`src/rtl/mult_wb_if.sv`:
```
// Wishbone slave-side bus bundle between the Caravel management SoC and the
// multiplier front-end. The master drives requests; the slave returns ack and read data.
interface mult_wb_if;
    logic        wbs_stb_i;
    logic        wbs_cyc_i;
    logic        wbs_we_i;
    logic [3:0]  wbs_sel_i;
    logic [31:0] wbs_adr_i;
    logic [31:0] wbs_dat_i;
    logic        wbs_ack_o;
    logic [31:0] wbs_dat_o;

    modport master (
        output wbs_stb_i, wbs_cyc_i, wbs_we_i, wbs_sel_i, wbs_adr_i, wbs_dat_i,
        input  wbs_ack_o, wbs_dat_o
    );

    modport slave (
        input  wbs_stb_i, wbs_cyc_i, wbs_we_i, wbs_sel_i, wbs_adr_i, wbs_dat_i,
        output wbs_ack_o, wbs_dat_o
    );
endinterface

```
`src/rtl/mult_wb_slave.sv`:
```
// Wishbone register front-end for the 8x8 multiplier core: holds the A/B
// operands, waits MUL_LAT cycles for the combinational core to settle, then
// captures the 20-bit product and raises done / interrupt status.
// MUL_LAT must lie in 1..15 (the settle counter is 4 bits wide).
module mult_wb_slave #(
    parameter logic [31:0] BASE_ADDR = 32'h3000_0000,
    parameter int          MUL_LAT   = 2
) (
    input  logic        wb_clk_i,
    input  logic        wb_rst_i,     // synchronous, active-low
    mult_wb_if.slave    wbs,
    output logic [7:0]  mul_a_o,
    output logic [7:0]  mul_b_o,
    input  logic [19:0] mul_p_i,
    output logic        irq_o
);

    typedef enum logic {
        ST_IDLE = 1'b0,
        ST_CALC = 1'b1
    } state_t;

    localparam logic [3:0] LAT_INIT = 4'(MUL_LAT - 1);

    localparam logic [1:0] REG_OPERAND = 2'd0;
    localparam logic [1:0] REG_CTRL    = 2'd1;
    localparam logic [1:0] REG_RESULT  = 2'd2;

    state_t      state_q,    state_d;
    logic [3:0]  lat_cnt_q,  lat_cnt_d;
    logic [7:0]  a_q,        a_d;
    logic [7:0]  b_q,        b_d;
    logic [19:0] result_q,   result_d;
    logic        irq_en_q,   irq_en_d;
    logic        overrun_q,  overrun_d;
    logic        done_q,     done_d;
    logic        busy_q,     busy_d;
    logic [7:0]  op_count_q, op_count_d;
    logic        ack_q,      ack_d;
    logic [31:0] dat_q,      dat_d;

    logic       accept;
    logic       hit;
    logic [1:0] reg_idx;
    logic       rd_hit;
    logic       wr_hit;

    // Holding ack for one cycle blocks the next accept, so acks are never back-to-back.
    assign accept  = wbs.wbs_stb_i & wbs.wbs_cyc_i & ~ack_q;
    assign hit     = (wbs.wbs_adr_i[31:4] == BASE_ADDR[31:4]);
    assign reg_idx = wbs.wbs_adr_i[3:2];
    assign rd_hit  = accept & ~wbs.wbs_we_i & hit;
    assign wr_hit  = accept &  wbs.wbs_we_i & hit;

    // Next-state computation: bus decode, register updates and settle-counter sequencing.
    always_comb begin
        state_d    = state_q;
        lat_cnt_d  = lat_cnt_q;
        a_d        = a_q;
        b_d        = b_q;
        result_d   = result_q;
        irq_en_d   = irq_en_q;
        overrun_d  = overrun_q;
        done_d     = done_q;
        busy_d     = busy_q;
        op_count_d = op_count_q;
        ack_d      = accept;
        dat_d      = 32'h0;

        // Read data reflects the registers as they stand at the accept edge.
        if (rd_hit) begin
            case (reg_idx)
                REG_OPERAND: dat_d = {16'h0, a_q, b_q};
                REG_CTRL:    dat_d = {16'h0, op_count_q, 4'h0,
                                      done_q, busy_q, overrun_q, irq_en_q};
                REG_RESULT:  dat_d = {12'h0, result_q};
                default:     dat_d = 32'h0;
            endcase
        end

        // Reading the result acknowledges completion; a capture in the same
        // cycle is applied below and therefore overrides this clear.
        if (rd_hit && reg_idx == REG_RESULT) begin
            done_d = 1'b0;
        end

        if (wr_hit) begin
            case (reg_idx)
                REG_OPERAND: begin
                    if (state_q == ST_CALC) begin
                        // Operands must stay stable until capture; flag the lost write.
                        overrun_d = 1'b1;
                    end else begin
                        if (wbs.wbs_sel_i[0]) b_d = wbs.wbs_dat_i[7:0];
                        if (wbs.wbs_sel_i[1]) a_d = wbs.wbs_dat_i[15:8];
                        if (|wbs.wbs_sel_i[1:0]) begin
                            state_d   = ST_CALC;
                            lat_cnt_d = LAT_INIT;
                            busy_d    = 1'b1;
                            done_d    = 1'b0;
                        end
                    end
                end
                REG_CTRL: begin
                    if (wbs.wbs_sel_i[0]) begin
                        irq_en_d = wbs.wbs_dat_i[0];
                        if (wbs.wbs_dat_i[1]) overrun_d = 1'b0;
                    end
                end
                default: begin
                end
            endcase
        end

        // Count down the settle time, then capture the product.
        if (state_q == ST_CALC) begin
            if (lat_cnt_q == 4'd0) begin
                result_d   = mul_p_i;
                done_d     = 1'b1;
                busy_d     = 1'b0;
                op_count_d = op_count_q + 8'd1;
                state_d    = ST_IDLE;
            end else begin
                lat_cnt_d = lat_cnt_q - 4'd1;
            end
        end
    end

    // State register with synchronous active-low reset; reset abandons any pending multiply.
    always_ff @(posedge wb_clk_i) begin
        if (!wb_rst_i) begin
            state_q    <= ST_IDLE;
            lat_cnt_q  <= 4'd0;
            a_q        <= 8'h0;
            b_q        <= 8'h0;
            result_q   <= 20'h0;
            irq_en_q   <= 1'b0;
            overrun_q  <= 1'b0;
            done_q     <= 1'b0;
            busy_q     <= 1'b0;
            op_count_q <= 8'h0;
            ack_q      <= 1'b0;
            dat_q      <= 32'h0;
        end else begin
            state_q    <= state_d;
            lat_cnt_q  <= lat_cnt_d;
            a_q        <= a_d;
            b_q        <= b_d;
            result_q   <= result_d;
            irq_en_q   <= irq_en_d;
            overrun_q  <= overrun_d;
            done_q     <= done_d;
            busy_q     <= busy_d;
            op_count_q <= op_count_d;
            ack_q      <= ack_d;
            dat_q      <= dat_d;
        end
    end

    assign wbs.wbs_ack_o = ack_q;
    assign wbs.wbs_dat_o = dat_q;
    assign mul_a_o       = a_q;
    assign mul_b_o       = b_q;
    assign irq_o         = done_q & irq_en_q;

    // Address byte offset, upper data bits and upper lanes have no register behind them.
    logic unused_bits;
    assign unused_bits = ^{wbs.wbs_adr_i[1:0], wbs.wbs_dat_i[31:16], wbs.wbs_sel_i[3:2]};

endmodule

```
`src/flat_wrapper.sv`:
```
// flat-port wrapper written by rule: the top's interface ports become plain ports
module mult_wb_slave_flat 
#(
    parameter logic [31:0] BASE_ADDR = 32'h3000_0000,
    parameter int          MUL_LAT   = 2
)
  (wb_clk_i, wb_rst_i, mul_a_o, mul_b_o, mul_p_i, irq_o, wbs_wbs_stb_i, wbs_wbs_cyc_i, wbs_wbs_we_i, wbs_wbs_sel_i, wbs_wbs_adr_i, wbs_wbs_dat_i, wbs_wbs_ack_o, wbs_wbs_dat_o);
  mult_wb_if wbs_i ();
  input  logic wb_clk_i;
  input  logic wb_rst_i;
  output logic [7:0] mul_a_o;
  output logic [7:0] mul_b_o;
  input  logic [19:0] mul_p_i;
  output logic irq_o;
  input wire logic [$bits(wbs_i.wbs_stb_i)-1:0] wbs_wbs_stb_i;
  input wire logic [$bits(wbs_i.wbs_cyc_i)-1:0] wbs_wbs_cyc_i;
  input wire logic [$bits(wbs_i.wbs_we_i)-1:0] wbs_wbs_we_i;
  input wire logic [$bits(wbs_i.wbs_sel_i)-1:0] wbs_wbs_sel_i;
  input wire logic [$bits(wbs_i.wbs_adr_i)-1:0] wbs_wbs_adr_i;
  input wire logic [$bits(wbs_i.wbs_dat_i)-1:0] wbs_wbs_dat_i;
  output wire logic [$bits(wbs_i.wbs_ack_o)-1:0] wbs_wbs_ack_o;
  output wire logic [$bits(wbs_i.wbs_dat_o)-1:0] wbs_wbs_dat_o;
  assign wbs_i.wbs_stb_i = wbs_wbs_stb_i;
  assign wbs_i.wbs_cyc_i = wbs_wbs_cyc_i;
  assign wbs_i.wbs_we_i = wbs_wbs_we_i;
  assign wbs_i.wbs_sel_i = wbs_wbs_sel_i;
  assign wbs_i.wbs_adr_i = wbs_wbs_adr_i;
  assign wbs_i.wbs_dat_i = wbs_wbs_dat_i;
  assign wbs_wbs_ack_o = wbs_i.wbs_ack_o;
  assign wbs_wbs_dat_o = wbs_i.wbs_dat_o;
  mult_wb_slave #(.BASE_ADDR(BASE_ADDR), .MUL_LAT(MUL_LAT)) u_core (.wb_clk_i(wb_clk_i), .wb_rst_i(wb_rst_i), .wbs(wbs_i), .mul_a_o(mul_a_o), .mul_b_o(mul_b_o), .mul_p_i(mul_p_i), .irq_o(irq_o));
endmodule
```
`config.mk`:
```
export PLATFORM = ihp-sg13g2
export DESIGN_NAME = mult_wb_slave_flat
export DESIGN_NICKNAME = d
export VERILOG_FILES = /design/src/rtl/mult_wb_if.sv /design/src/rtl/mult_wb_slave.sv /design/src/flat_wrapper.sv
export SDC_FILE = /design/constraint.sdc
export NUM_CORES = 1
export LEC_CHECK = 0
export BUFFER_PORTS_ARGS = -buffer_cell sg13g2_buf_2
export CAP_MARGIN = 20
export CORE_AREA = 18 18 168 171
export DETAILED_ROUTE_END_ITERATION = 7
export DIE_AREA = 0 0 186 189
export HOLD_SLACK_MARGIN = 0.03
export PLACE_DENSITY = 0.54
export REMOVE_ABC_BUFFERS = 1
export SYNTH_ARGS = -nofsm -noshare
export SYNTH_HDL_FRONTEND = slang
export SYNTH_SLANG_ARGS = --single-unit
```
`constraint.sdc`:
```
create_clock -name wb_clk_i -period 2.45 [get_ports wb_clk_i]
set_clock_uncertainty 0.05 [all_clocks]
set_input_delay 0.49 -clock wb_clk_i [delete_from_list [all_inputs] [get_ports wb_clk_i]]
set_output_delay 0.49 -clock wb_clk_i [all_outputs]
set_load 0.01 [all_outputs]
```
# After elaboration in Yosys (flattened, before gate mapping)
# Cells that the tools add are included.
# W data, S select, Z words.
[word_totals]
register_bits = 86
input_bits = 93
output_inout_bits = 50
word_cells = 71
[op_classes]
add_sub_neg = 2
eq_ne = 6
muxes = 30
bitwise_logic = 10
reduce_logical = 11
[op_table]
columns = ["op", "count"]
rows = [
  ["$pmux W20 S3", 1],
  ["$eq A28 B26 Y1 const B", 1],
  ["$mux W4", 6],
  ["$mux W1", 22],
  ["$add A8 B1 Y8 const B", 1],
  ["$reduce_and A4 Y1", 2],
  ["$and A1 B1 Y1", 7],
  ["$reduce_and A5 Y1", 1],
  ["$logic_not A4 Y1", 1],
  ["$ne A2 B2 Y1 const B", 2],
  ["$reduce_and A2 Y1", 2],
  ["$sub A4 B1 Y4 const B", 1],
  ["$not A1 Y1", 3],
  ["$reduce_and A3 Y1", 1],
  ["$eq A2 B1 Y1 const B", 1],
  ["$eq A2 B2 Y1 const B", 1],
  ["$logic_not A2 Y1", 1],
  ["$ne A2 B1 Y1 const B", 1],
  ["$pmux W1 S2", 1],
  ["$reduce_bool A2 Y1", 1],
  ["$reduce_or A2 Y1", 1],
  ["$logic_and A1 B1 Y1", 1],
]

# Longest topological paths before layout
# Gate-level depths: netlist of run 1.
[depth]
word_depth = 12
ltp_mapped = 7
depth_no_buf = 5

# Least setup slack after synthesis of run 1
# OpenSTA, ideal clock, no wires.
[synth_timing]
path_type = "input-to-reg"
start = "in wbs_wbs_adr_i[16]"
end = "reg u_core.dat_q[0] (netlist: u_core.wbs.wbs_dat_o[0])"
arrival_ns = 1.430
required_ns = 2.279
path_slack_ns = 0.849
path_stages = 7
cell_sequence = "or4_1 > nor4_2 > nand4_1 > buf_4 > or4_1 > buf_4 > nor2_2"
[synth_between]
elab_chain_cells = 3
[synth_rtl]
columns = ["item", "line_no", "source"]
rows = [
  ["start, declared", "flat_wrapper.sv:19", "input wire logic [$bits(wbs_i.wbs_adr_i)-1:0] wbs_wbs_adr_i;"],
  ["$eq A28 B26 Y1", "mult_wb_slave.sv:50", "assign hit = (wbs.wbs_adr_i[31:4] == BASE_ADDR[31:4]);"],
  ["$and A1 B1 Y1", "mult_wb_slave.sv:52", "assign rd_hit = accept & ~wbs.wbs_we_i & hit;"],
  ["$reduce_and A2 Y1 (no line)", "-", ""],
  ["end signal, assigned", "mult_wb_slave.sv:156", "dat_q <= dat_d;"],
  ["end, declared", "mult_wb_slave.sv:40", "logic [31:0] dat_q, dat_d;"],
]
# Every way passes these cells.
# A chain may end at the register's enable or synchronous reset.

# Worst setup path in the final report of run 1
[layout_timing]
start = "in wbs_wbs_adr_i[8]"
end = "reg u_core.dat_q[18] (netlist: u_core.wbs.wbs_dat_o[18])"
# Same word-level chain as after synthesis.

==> impl_metrics.tcl, run 1 <==
set metrics [dict create \
    status "complete, but fails checks" \
    violations "fanout limit" \
    grt_setup_unrepaired "no" \
    grt_max_degree 17 \
    grt_overflow 0 \
    num-nets-final 667 \
    postCtsSetupBuffers 0 \
    core_area_um2 22600 \
    crit_arrival_ns 1.72 \
    crit_path_start_kind "input port" \
    post_synth_xor_area_fraction 0.0177 \
    fin_setup_tns_ns 0 \
    dr_wl_metal3_um 6170 \
    wl_um 14100 \
    cts_tree "built" \
    fmax_mhz 625 \
    yosys.area_share.simple 0.230 \
    antenna_found_initial 0 \
    synth_comb_area_leader "simple AND/OR/NAND/NOR gates" \
    wl_per_cell_um 24.3 \
    fp-row-count 40 \
    die_h_um 189 \
    p_int_mw 2.66 \
    die_w_um 186 \
    firstDrtPassIters 4 \
    clk-insertion-delay-late_ns 0.29 \
    via_per_inst 4.93 \
    taps 0 \
    gp_congestion 0.590 \
    initial_core_util 0.290 \
    drv_slew 0 \
    cp-end-kind "register" \
    syn_area_um2 6580 \
    yosysUniqueCellTypes 29 \
    grt_pass1_vias 3126 \
    numPortBuffers 110 \
    cts.sinks 74 \
    pwr-share-comb 0.033 \
    cts-root-buf "buf_8" \
    dp_hpwl_um 11400 \
    grt_pass1_wl_um 21400 \
    setup_viol 0 \
    power.clock.fraction 0.445 \
    yosys_warnings 1 \
    drv_fanout 1 \
    fin_crit_ns 1.60 \
    die_area_um2 35200 \
    drc 0 \
    antennaDiodeCount 0 \
    numCtsBuffers 17 \
    cellPowerDensity_nw_per_um2 352 \
    worst_ir_drop_vdd_uv 16100 \
    finalHoldViolations 0 \
    total_leakage_power_nw 902 \
    crit_fanout 6 \
    final_core_util 0.393 \
    synth_top_area_frac 0.551 \
    power_frac_seq 0.523 \
    netlist_instances 368 \
    cp.required_ns 2.57 \
    cts_resized 0 \
    area_growth_pct 35.4 \
    switching_share 0.149 \
    metal4_wirelength_um 141 \
    final_cells 578 \
    grt_usage 0.0551 \
    synth.area.mux_share 0.0855 \
    clockBufferDepth 2 \
    vias 2852 \
    clk_pin_slew_worst_paths_ns 0.03 \
    cts_max_level 4 \
    boundaryPins 143 \
    drive_above_1_share 0.247 \
    synth_compound_area_frac 0.0706 \
    drt-metal2-wl_um 7760 \
    period_share 0.653 \
    synth_area_per_cell_um2 17.9 \
    crit_type "input port to register" \
    yosysTopAreaCell "dfrbpq_1" \
    ys_seq_elements 74 \
    maxCapViolations 0 \
    worst_pin_slew_ns 0.493 \
    p_switching_uw 467 \
    synthTopCellsByArea "dfrbpq_1 (55%), mux2_1 (8.6%), and2_1 (5.8%), nand2_1 (5.3%), a21oi_1 (3.9%)" \
    drtIter0Drc 82 \
    synth-seq-area-share 0.551 \
    dp_cells 555 \
    cts_hold_buf 0 \
    final_antenna_net_count 0 \
    relSlewSlack 0.804 \
    hp-class "register to register" \
]
[state kept, by name, summed over array words and instances, names as in the netlist, 4 cells and up]
register              flops
u_core.lat_cnt_q          4
u_core.mul_a_o            8
u_core.mul_b_o            8
u_core.op_count_q         8
u_core.result_q          20
u_core.wbs.wbs_dat_o     20
[cells by family after synthesis]
family	Yosys count
DFF	74
other	2
and+or+nand+nor	167
xor gates and xnor gates	8
buffers and inverters	38
muxes	31
AOI/OAI and AO/OA	48
[stage by stage]
step / instance area, µm² / hold slack (ns) / setup WS [ns] / power, mW
final: 8900 / 0.226 / 0.851 / 3.13
after global routing: 8900 / 0.237 / 0.687 / 3.21
after CTS: 8900 / 0.228 / 0.805 / 3.16
after detailed placement: 8120 / 0.218 / 0.492 / 1.75
after global placement: 8120 / 0.216 / 0.507 / 1.75
after floorplan: 6930 / 0.209 / 0.535 / 1.69
[power by group through the flow]
stage | Combinational [mW] | Sequential, mW | Clock, mW
after floorplan | 0.0382 | 1.65 | 0
after global placement | 0.0989 | 1.65 | 0
after detailed placement | 0.100 | 1.65 | 0
after CTS | 0.100 | 1.64 | 1.42
after global routing | 0.115 | 1.64 | 1.46
final | 0.102 | 1.64 | 1.39
[final cells by class]
cell class	instances	area (µm²)
clock buffers	17	749
clock inverters	6	32.7
fillers	1432	13700
inverters	5	27.2
multi-input cells	254	2660
flip-flops and latches	74	3630
tie cells	86	624
repair buffers	136	1190
[Yosys cell counts (all sizes together)]
library cell / n
nand2: 48
nor2: 36
dfrbpq: 74
o21ai: 6
and3: 4
nor2b: 3
inv: 5
nand4: 2
xnor2: 3
or3: 2
nor4: 8
buf: 33
xor2: 5
tielo: 1
a21oi: 28
a221oi: 1
and2: 42
or2: 1
tiehi: 1
mux2: 31
or4: 5
nand3: 4
nand2b: 5
a22oi: 13
nand3b: 2
nor3: 5
[worst max-delay path: stages]
cell and delay (ns):
buf_2 0.06, or4_1 0.22, nor4_2 0.12, nand4_1 0.18
buf_1 0.17, buf_1 0.13, nor4_2 0.19, and3_1 0.17
[metal layers]
metal,vias up,part of all wire,track usage
Metal4,0,0.010,0
Metal1,1621,-,-
Metal5,-,0,0
Metal3,27,0.44,0.0876
Metal2,1204,0.55,0.137
[worst paths after layout]
| path | depth (start not counted) | from | slack, ns | to |
|---|---|---|---|---|
| worst max-delay path | 8 | wbs_wbs_adr_i[8] | 0.85 | u_core.wbs.wbs_dat_o[18]$_SDFF_PN0_ |
| worst min-delay path | 1 | u_core.result_q[17]$_SDFFE_PN0P_ | 0.23 | u_core.wbs.wbs_dat_o[17]$_SDFF_PN0_ |
| worst max register to register | 5 | u_core.state_q$_SDFF_PN0_ | 0.95 | u_core.op_count_q[7]$_SDFFE_PN0P_ |
| worst min register to register | 1 | u_core.result_q[17]$_SDFFE_PN0P_ | 0.23 | u_core.wbs.wbs_dat_o[17]$_SDFF_PN0_ |
[cell usage in the layout (no fill, tap or decap), drive strengths merged, types with 11 or more instances in the layout]
cell,instances
tielo,12
nor2,36
a22oi,13
nand2,48
a21oi,28
tiehi,74
mux2,31
buf,153
inv,11
and2,42
dfrbpq,74
Note: power is estimated with default switching activity, not from simulation.
==> inputs of run 2 (changes only) <==
==> constraint.sdc (replaced) <==
create_clock -name wb_clk_i -period 1.65 [get_ports wb_clk_i]
set_clock_uncertainty 0.05 [all_clocks]
set_input_delay 0.33 -clock wb_clk_i [delete_from_list [all_inputs] [get_ports wb_clk_i]]
set_output_delay 0.33 -clock wb_clk_i [all_outputs]
set_load 0.01 [all_outputs]
==> run 2 against run 1 <==
  * The run still ends with fanout limit unresolved
  * Non-clock buffer count increased by 9
  * Wire length increased by 0.71%
  * Total power increased by 48%
  * First-iteration DRC count decreased by 15%
  * Final cell count increased by 1.6%
  * Count of clock-buffer cells in the layout unchanged
  * Clock power increased by 49%
==> impl_metrics.tcl, run 2 (same netlist as run 1, synthesis figures left out) <==
set metrics [dict create \
    final_cells 587 \
    cp-end-kind "register" \
    final_core_util 0.398 \
    layout_common_cells "buf_2 (111), dfrbpq_1 (74), tiehi (74)" \
    crit_arrival_ns 1.45 \
    cts_tree "built" \
    drtIter0Drc 70 \
    grt_setup_unrepaired "no" \
    grt_max_degree 17 \
    fp-row-count 40 \
    postCtsSetupBuffers 0 \
    violations "fanout limit" \
    design_area_um2 9020 \
    placed_cell_area_um2 8230 \
    grt_pass1_wl_um 21400 \
    numCtsBuffers 17 \
    crit_path_start_kind "register" \
    clockBufferDepth 2 \
    cts.sinks 74 \
    die_area_um2 35200 \
    worst_ir_drop_vdd_uv 4190 \
    wl_um 14200 \
    drive_above_1_share 0.250 \
    crit_type "register to register" \
    numPortBuffers 110 \
    grt_usage 0.0551 \
    setup_viol 0 \
    cts_hold_buf 0 \
    setup_slack_ns 0.317 \
    multi_input_area_um2 2660 \
    antennaDiodeCount 0 \
    drv_fanout 1 \
    drc 0 \
    initial_core_util 0.290 \
    core_area_um2 22600 \
    holdWs_ns 0.157 \
    dp_hpwl_um 11500 \
    slowest_stage "nor4_1" \
    grt_overflow 0 \
    status "complete, but fails checks" \
    gp_congestion 0.589 \
    register_area_um2 3630 \
    firstDrtPassIters 4 \
    die_h_um 189 \
    relSlewSlack 0.862 \
    area_growth_pct 37.1 \
    worst_pin_slew_ns 0.346 \
    maxCapViolations 0 \
    total_leakage_power_nw 895 \
    nFillCells 1449 \
    grt_pass1_vias 3201 \
    cts_max_level 4 \
    slowest_delay_ns 0.35 \
    fin_setup_tns_ns 0 \
    vias 2924 \
    hold_depth 3 \
    final_antenna_net_count 0 \
    clk_pin_slew_worst_paths_ns 0.03 \
    dp_cells 564 \
    boundaryPins 143 \
    via_per_inst 4.98 \
    cp_top_family "simple AND/OR/NAND/NOR gates" \
    drv_slew 0 \
    cp.depth 6 \
    cts_resized 0 \
    cp.required_ns 1.77 \
    place_ws_ns 0.0179 \
    antenna_found_initial 0 \
    taps 0 \
    hp-class "input port to register" \
    finalHoldViolations 0 \
    fmax_mhz 750 \
    num-nets-final 676 \
    clk-insertion-delay-late_ns 0.29 \
    reg2reg_depth 6 \
    die_w_um 186 \
    cellPowerDensity_nw_per_um2 516 \
    period_share 0.808 \
    fin_crit_ns 1.33 \
    final_common_cell "buf_2" \
    crit_buf_inv 1 \
    crit_fanout 7 \
    wl_per_cell_um 24.1 \
    path_cells "nand2b_1, nor4_1, buf_1, nand2_1, xor2_1, nor2_1" \
    total_power_mw 4.65 \
    cts-root-buf "buf_8" \
]
## run 2: changes by cell type in the layout (fill, tap and decap cells not counted)
| cell | change |
|---|---|
| buf_1 | +5 |
| buf_4 | +2 |
| buf_8 | +2 |
## run 2: final timing paths
path	slack (ns)	endpoint	start
min	0.16	u_core.result_q[17]$_SDFFE_PN0P_	mul_p_i[17]
max	0.32	u_core.op_count_q[4]$_SDFFE_PN0P_	u_core.state_q$_SDFF_PN0_
min reg2reg	0.22	u_core.wbs.wbs_dat_o[17]$_SDFF_PN0_	u_core.result_q[17]$_SDFFE_PN0P_
max reg2reg	0.32	u_core.op_count_q[4]$_SDFFE_PN0P_	u_core.state_q$_SDFF_PN0_
## run 2: layout make-up
type / count / area share
repair buffers: 145 / 0.144
clock inverters: 6 / 0.00362
clock buffers: 17 / 0.0831
multi-input cells: 254 / 0.295
tie cells: 86 / 0.0692
inverters: 5 / 0.00302
flip-flops and latches: 74 / 0.402
## run 2: tightest hold or removal path, stage by stage
cell and delay, ns:
buf_2 0.06, nand2_1 0.03, a21oi_1 0.05
## run 2: report_power, final
part	switching [mW]	internal (mW)	total, mW
registers	0.000307	2.43	2.43
logic	0.0858	0.0684	0.154
clock network	0.606	1.46	2.07
total	0.692	3.96	4.65
## run 2: metal layers
metal / vias to the layer above / global-route usage / wire length, µm / share of wire
Metal5: - / 0 / 0 / 0
Metal4: 0 / 0 / 51 / 0.0036
Metal3: 16 / 0.0897 / 6240 / 0.44
Metal2: 1267 / 0.135 / 7870 / 0.56
Metal1: 1641 / - / - / -
==> inputs of run 3 (changes only) <==
--- a/config.mk
+++ b/config.mk
@@ -11,7 +11,7 @@
 export DETAILED_ROUTE_END_ITERATION = 7
 export DIE_AREA = 0 0 186 189
 export HOLD_SLACK_MARGIN = 0.03
-export PLACE_DENSITY = 0.54
+export PLACE_DENSITY = 0.56
 export REMOVE_ABC_BUFFERS = 1
 export SYNTH_ARGS = -nofsm -noshare
 export SYNTH_HDL_FRONTEND = slang
==> constraint.sdc (replaced) <==
create_clock -name wb_clk_i -period 1.12 [get_ports wb_clk_i]
set_clock_uncertainty 0.05 [all_clocks]
set_input_delay 0.224 -clock wb_clk_i [delete_from_list [all_inputs] [get_ports wb_clk_i]]
set_output_delay 0.224 -clock wb_clk_i [all_outputs]
set_load 0.01 [all_outputs]
==> run 3 against run 2 <==
  * Flip-flop and latch count unchanged
  * First-iteration DRC count up 39%
  * Wire length up 4.1%
  * Clock power up 47%
  * Die area unchanged
  * The flow finishes with violations (fanout limit, setup timing)
  * Register-to-register slack worse by 0.43 ns
  * Sequential share of layout area down 2.0 points
  * Non-clock buffer count up 30
  * Setup slack worse by 0.43 ns
  * Largest cell class unchanged
  * Critical path depth up 3
  * Core utilization up 2.2 points
  * Hold slack worse by 0.11 ns
==> impl_metrics.tcl, run 3 (same netlist as run 1, synthesis figures left out) <==
set metrics [dict create \
    switching_share 0.150 \
    crit_top_cell "buf_2" \
    worst_ir_drop_vdd_uv 8830 \
    num-nets-final 706 \
    die_w_um 186 \
    crit_path_start_kind "register" \
    setup_viol 44 \
    finalHoldViolations 0 \
    p_int_mw 5.84 \
    hp-class "input port to register" \
    slowest_delay_ns 0.17 \
    grt_setup_unrepaired "yes" \
    grt_pass1_wl_um 22700 \
    drtIter0Drc 97 \
    cts.sinks 74 \
    period_share 1.11 \
    grt_overflow 0 \
    power_frac_seq 0.521 \
    fin_crit_ns 1.24 \
    clk_pin_slew_worst_paths_ns 0.03 \
    dp_hpwl_um 12100 \
    register_area_um2 3630 \
    hold_depth 3 \
    maxCapViolations 0 \
    place_ws_ns -0.420 \
    cts_tree "built" \
    cts-root-buf "buf_8" \
    numPortBuffers 110 \
    worstReg2RegStart "u_core.wbs.wbs_ack_o$_SDFF_PN0_" \
    via_per_inst 4.87 \
    wl_um 14700 \
    dp_cells 586 \
    fp-row-count 40 \
    fmax_mhz 808 \
    clockBufferDepth 2 \
    crit_arrival_ns 1.36 \
    cp-end-kind "register" \
    final_common_cell "buf_2" \
    final_antenna_net_count 0 \
    cellPowerDensity_nw_per_um2 723 \
    cts_max_level 4 \
    pwr-share-comb 0.035 \
    drv_fanout 1 \
    status "complete, but fails checks" \
    slowest_stage "dfrbpq_1" \
    relSlewSlack 0.916 \
    drv_slew 0 \
    grt_usage 0.0581 \
    violations "fanout limit, setup timing" \
    cp.required_ns 1.24 \
    crit_fanout 6 \
    worst_pin_slew_ns 0.211 \
    core_area_um2 22600 \
    cts_hold_buf 0 \
    hold_start "mul_p_i[13]" \
    r2r_setup_slack_ns -0.12 \
    area_growth_pct 44.5 \
    drive_above_1_share 0.297 \
    die_h_um 189 \
    crit_buf_inv 4 \
    firstDrtPassIters 4 \
    grt_pass1_vias 3378 \
    layout_common_cells "buf_2 (122), tiehi (74), dfrbpq_1 (73)" \
    initial_core_util 0.290 \
    cp_top_family "simple AND/OR/NAND/NOR gates" \
    min_to "u_core.result_q[13]$_SDFFE_PN0P_" \
    gp_congestion 0.581 \
    power.clock.fraction 0.444 \
    boundaryPins 143 \
    crit_type "register to register" \
    nFillCells 1423 \
    numCtsBuffers 17 \
    p_switching_mw 1.03 \
    drc 0 \
    final_cells 617 \
    clk-insertion-delay-late_ns 0.29 \
    grt_max_degree 17 \
    total_leakage_power_nw 872 \
    vias 3007 \
    total_power_mw 6.87 \
    multi_input_area_um2 2720 \
    antenna_found_initial 0 \
    die_area_um2 35200 \
    r2r_end "u_core.lat_cnt_q[1]$_SDFF_PN0_" \
    wl_per_cell_um 23.9 \
    path_cells "nand3b_1, nor2b_1, nand4_1, buf_4, buf_2, buf_8, nor4_2, buf_2, o21ai_1" \
    reg2reg_depth 9 \
    antennaDiodeCount 0 \
    taps 0 \
    setup_slack_ns -0.118 \
]
## run 3: power groups by stage
stage / combinational [mW] / sequential, mW / clock, mW
after floorplan: 0.0835 / 3.61 / 0
after global placement: 0.231 / 3.61 / 0
after detailed placement: 0.235 / 3.61 / 0
after CTS: 0.236 / 3.58 / 3.10
after global routing: 0.270 / 3.58 / 3.22
final: 0.243 / 3.58 / 3.05
## run 3: metal layers
layer   wire length [µm]  share of wire  vias to the layer above  global-route usage
Metal5                 0              0                        -                   0
Metal4               120         0.0081                        0                   0
Metal3              6310           0.43                       21              0.0907
Metal2              8320           0.56                     1281               0.147
Metal1                 -              -                     1705                   -
## run 3: what timing repair did
item,CTS,global route
gates cloned,0,0
setup buffers,1,7
endpoints found under the setup margin,44,67
gates resized for setup,6,19
pin swaps,24,15
## run 3: worst min-delay path, stage by stage
cell and delay [ns]:
buf_2 0.06, nand2_1 0.03, a21oi_1 0.04
## run 3: final cells by class
| class | count | area share |
|---|---|---|
| Tie cell | 86 | 0.0657 |
| Sequential cell | 74 | 0.382 |
| Timing Repair Buffer | 175 | 0.182 |
| Clock inverter | 6 | 0.00344 |
| Inverter | 5 | 0.00286 |
| Multi-Input combinational cell | 254 | 0.286 |
| Clock buffer | 17 | 0.0788 |
## run 3: per-stage QoR
step	hold slack [ns]	instance area, µm²	utilization	TNS [ns]
final	0.0486	9500	0.420	-3.96
after global placement	0.216	8500	0.376	-14.12
after CTS	0.0304	9320	0.412	-4.48
after detailed placement	0.219	8500	0.376	-16.02
after floorplan	0.209	6930	-	-23.18
after global routing	0.0308	9500	0.420	-8.76
## run 3: worst max-delay path by stage
stage	end	startpoint	slack (ns)	cells after the start
floorplan	u_core.wbs.wbs_dat_o[8]$_SDFF_PN0_	wbs_wbs_adr_i[16]	-0.53	5
finish	u_core.lat_cnt_q[1]$_SDFF_PN0_	u_core.wbs.wbs_ack_o$_SDFF_PN0_	-0.12	9
detailed placement	u_core.mul_a_o[1]$_SDFFE_PN0P_	wbs_wbs_adr_i[16]	-0.42	9
CTS	u_core.mul_a_o[1]$_SDFFE_PN0P_	u_core.wbs.wbs_ack_o$_SDFF_PN0_	-0.16	8
global placement	u_core.mul_a_o[0]$_SDFFE_PN0P_	wbs_wbs_adr_i[16]	-0.37	9
global route	u_core.state_q$_SDFF_PN0_	u_core.wbs.wbs_ack_o$_SDFF_PN0_	-0.23	8
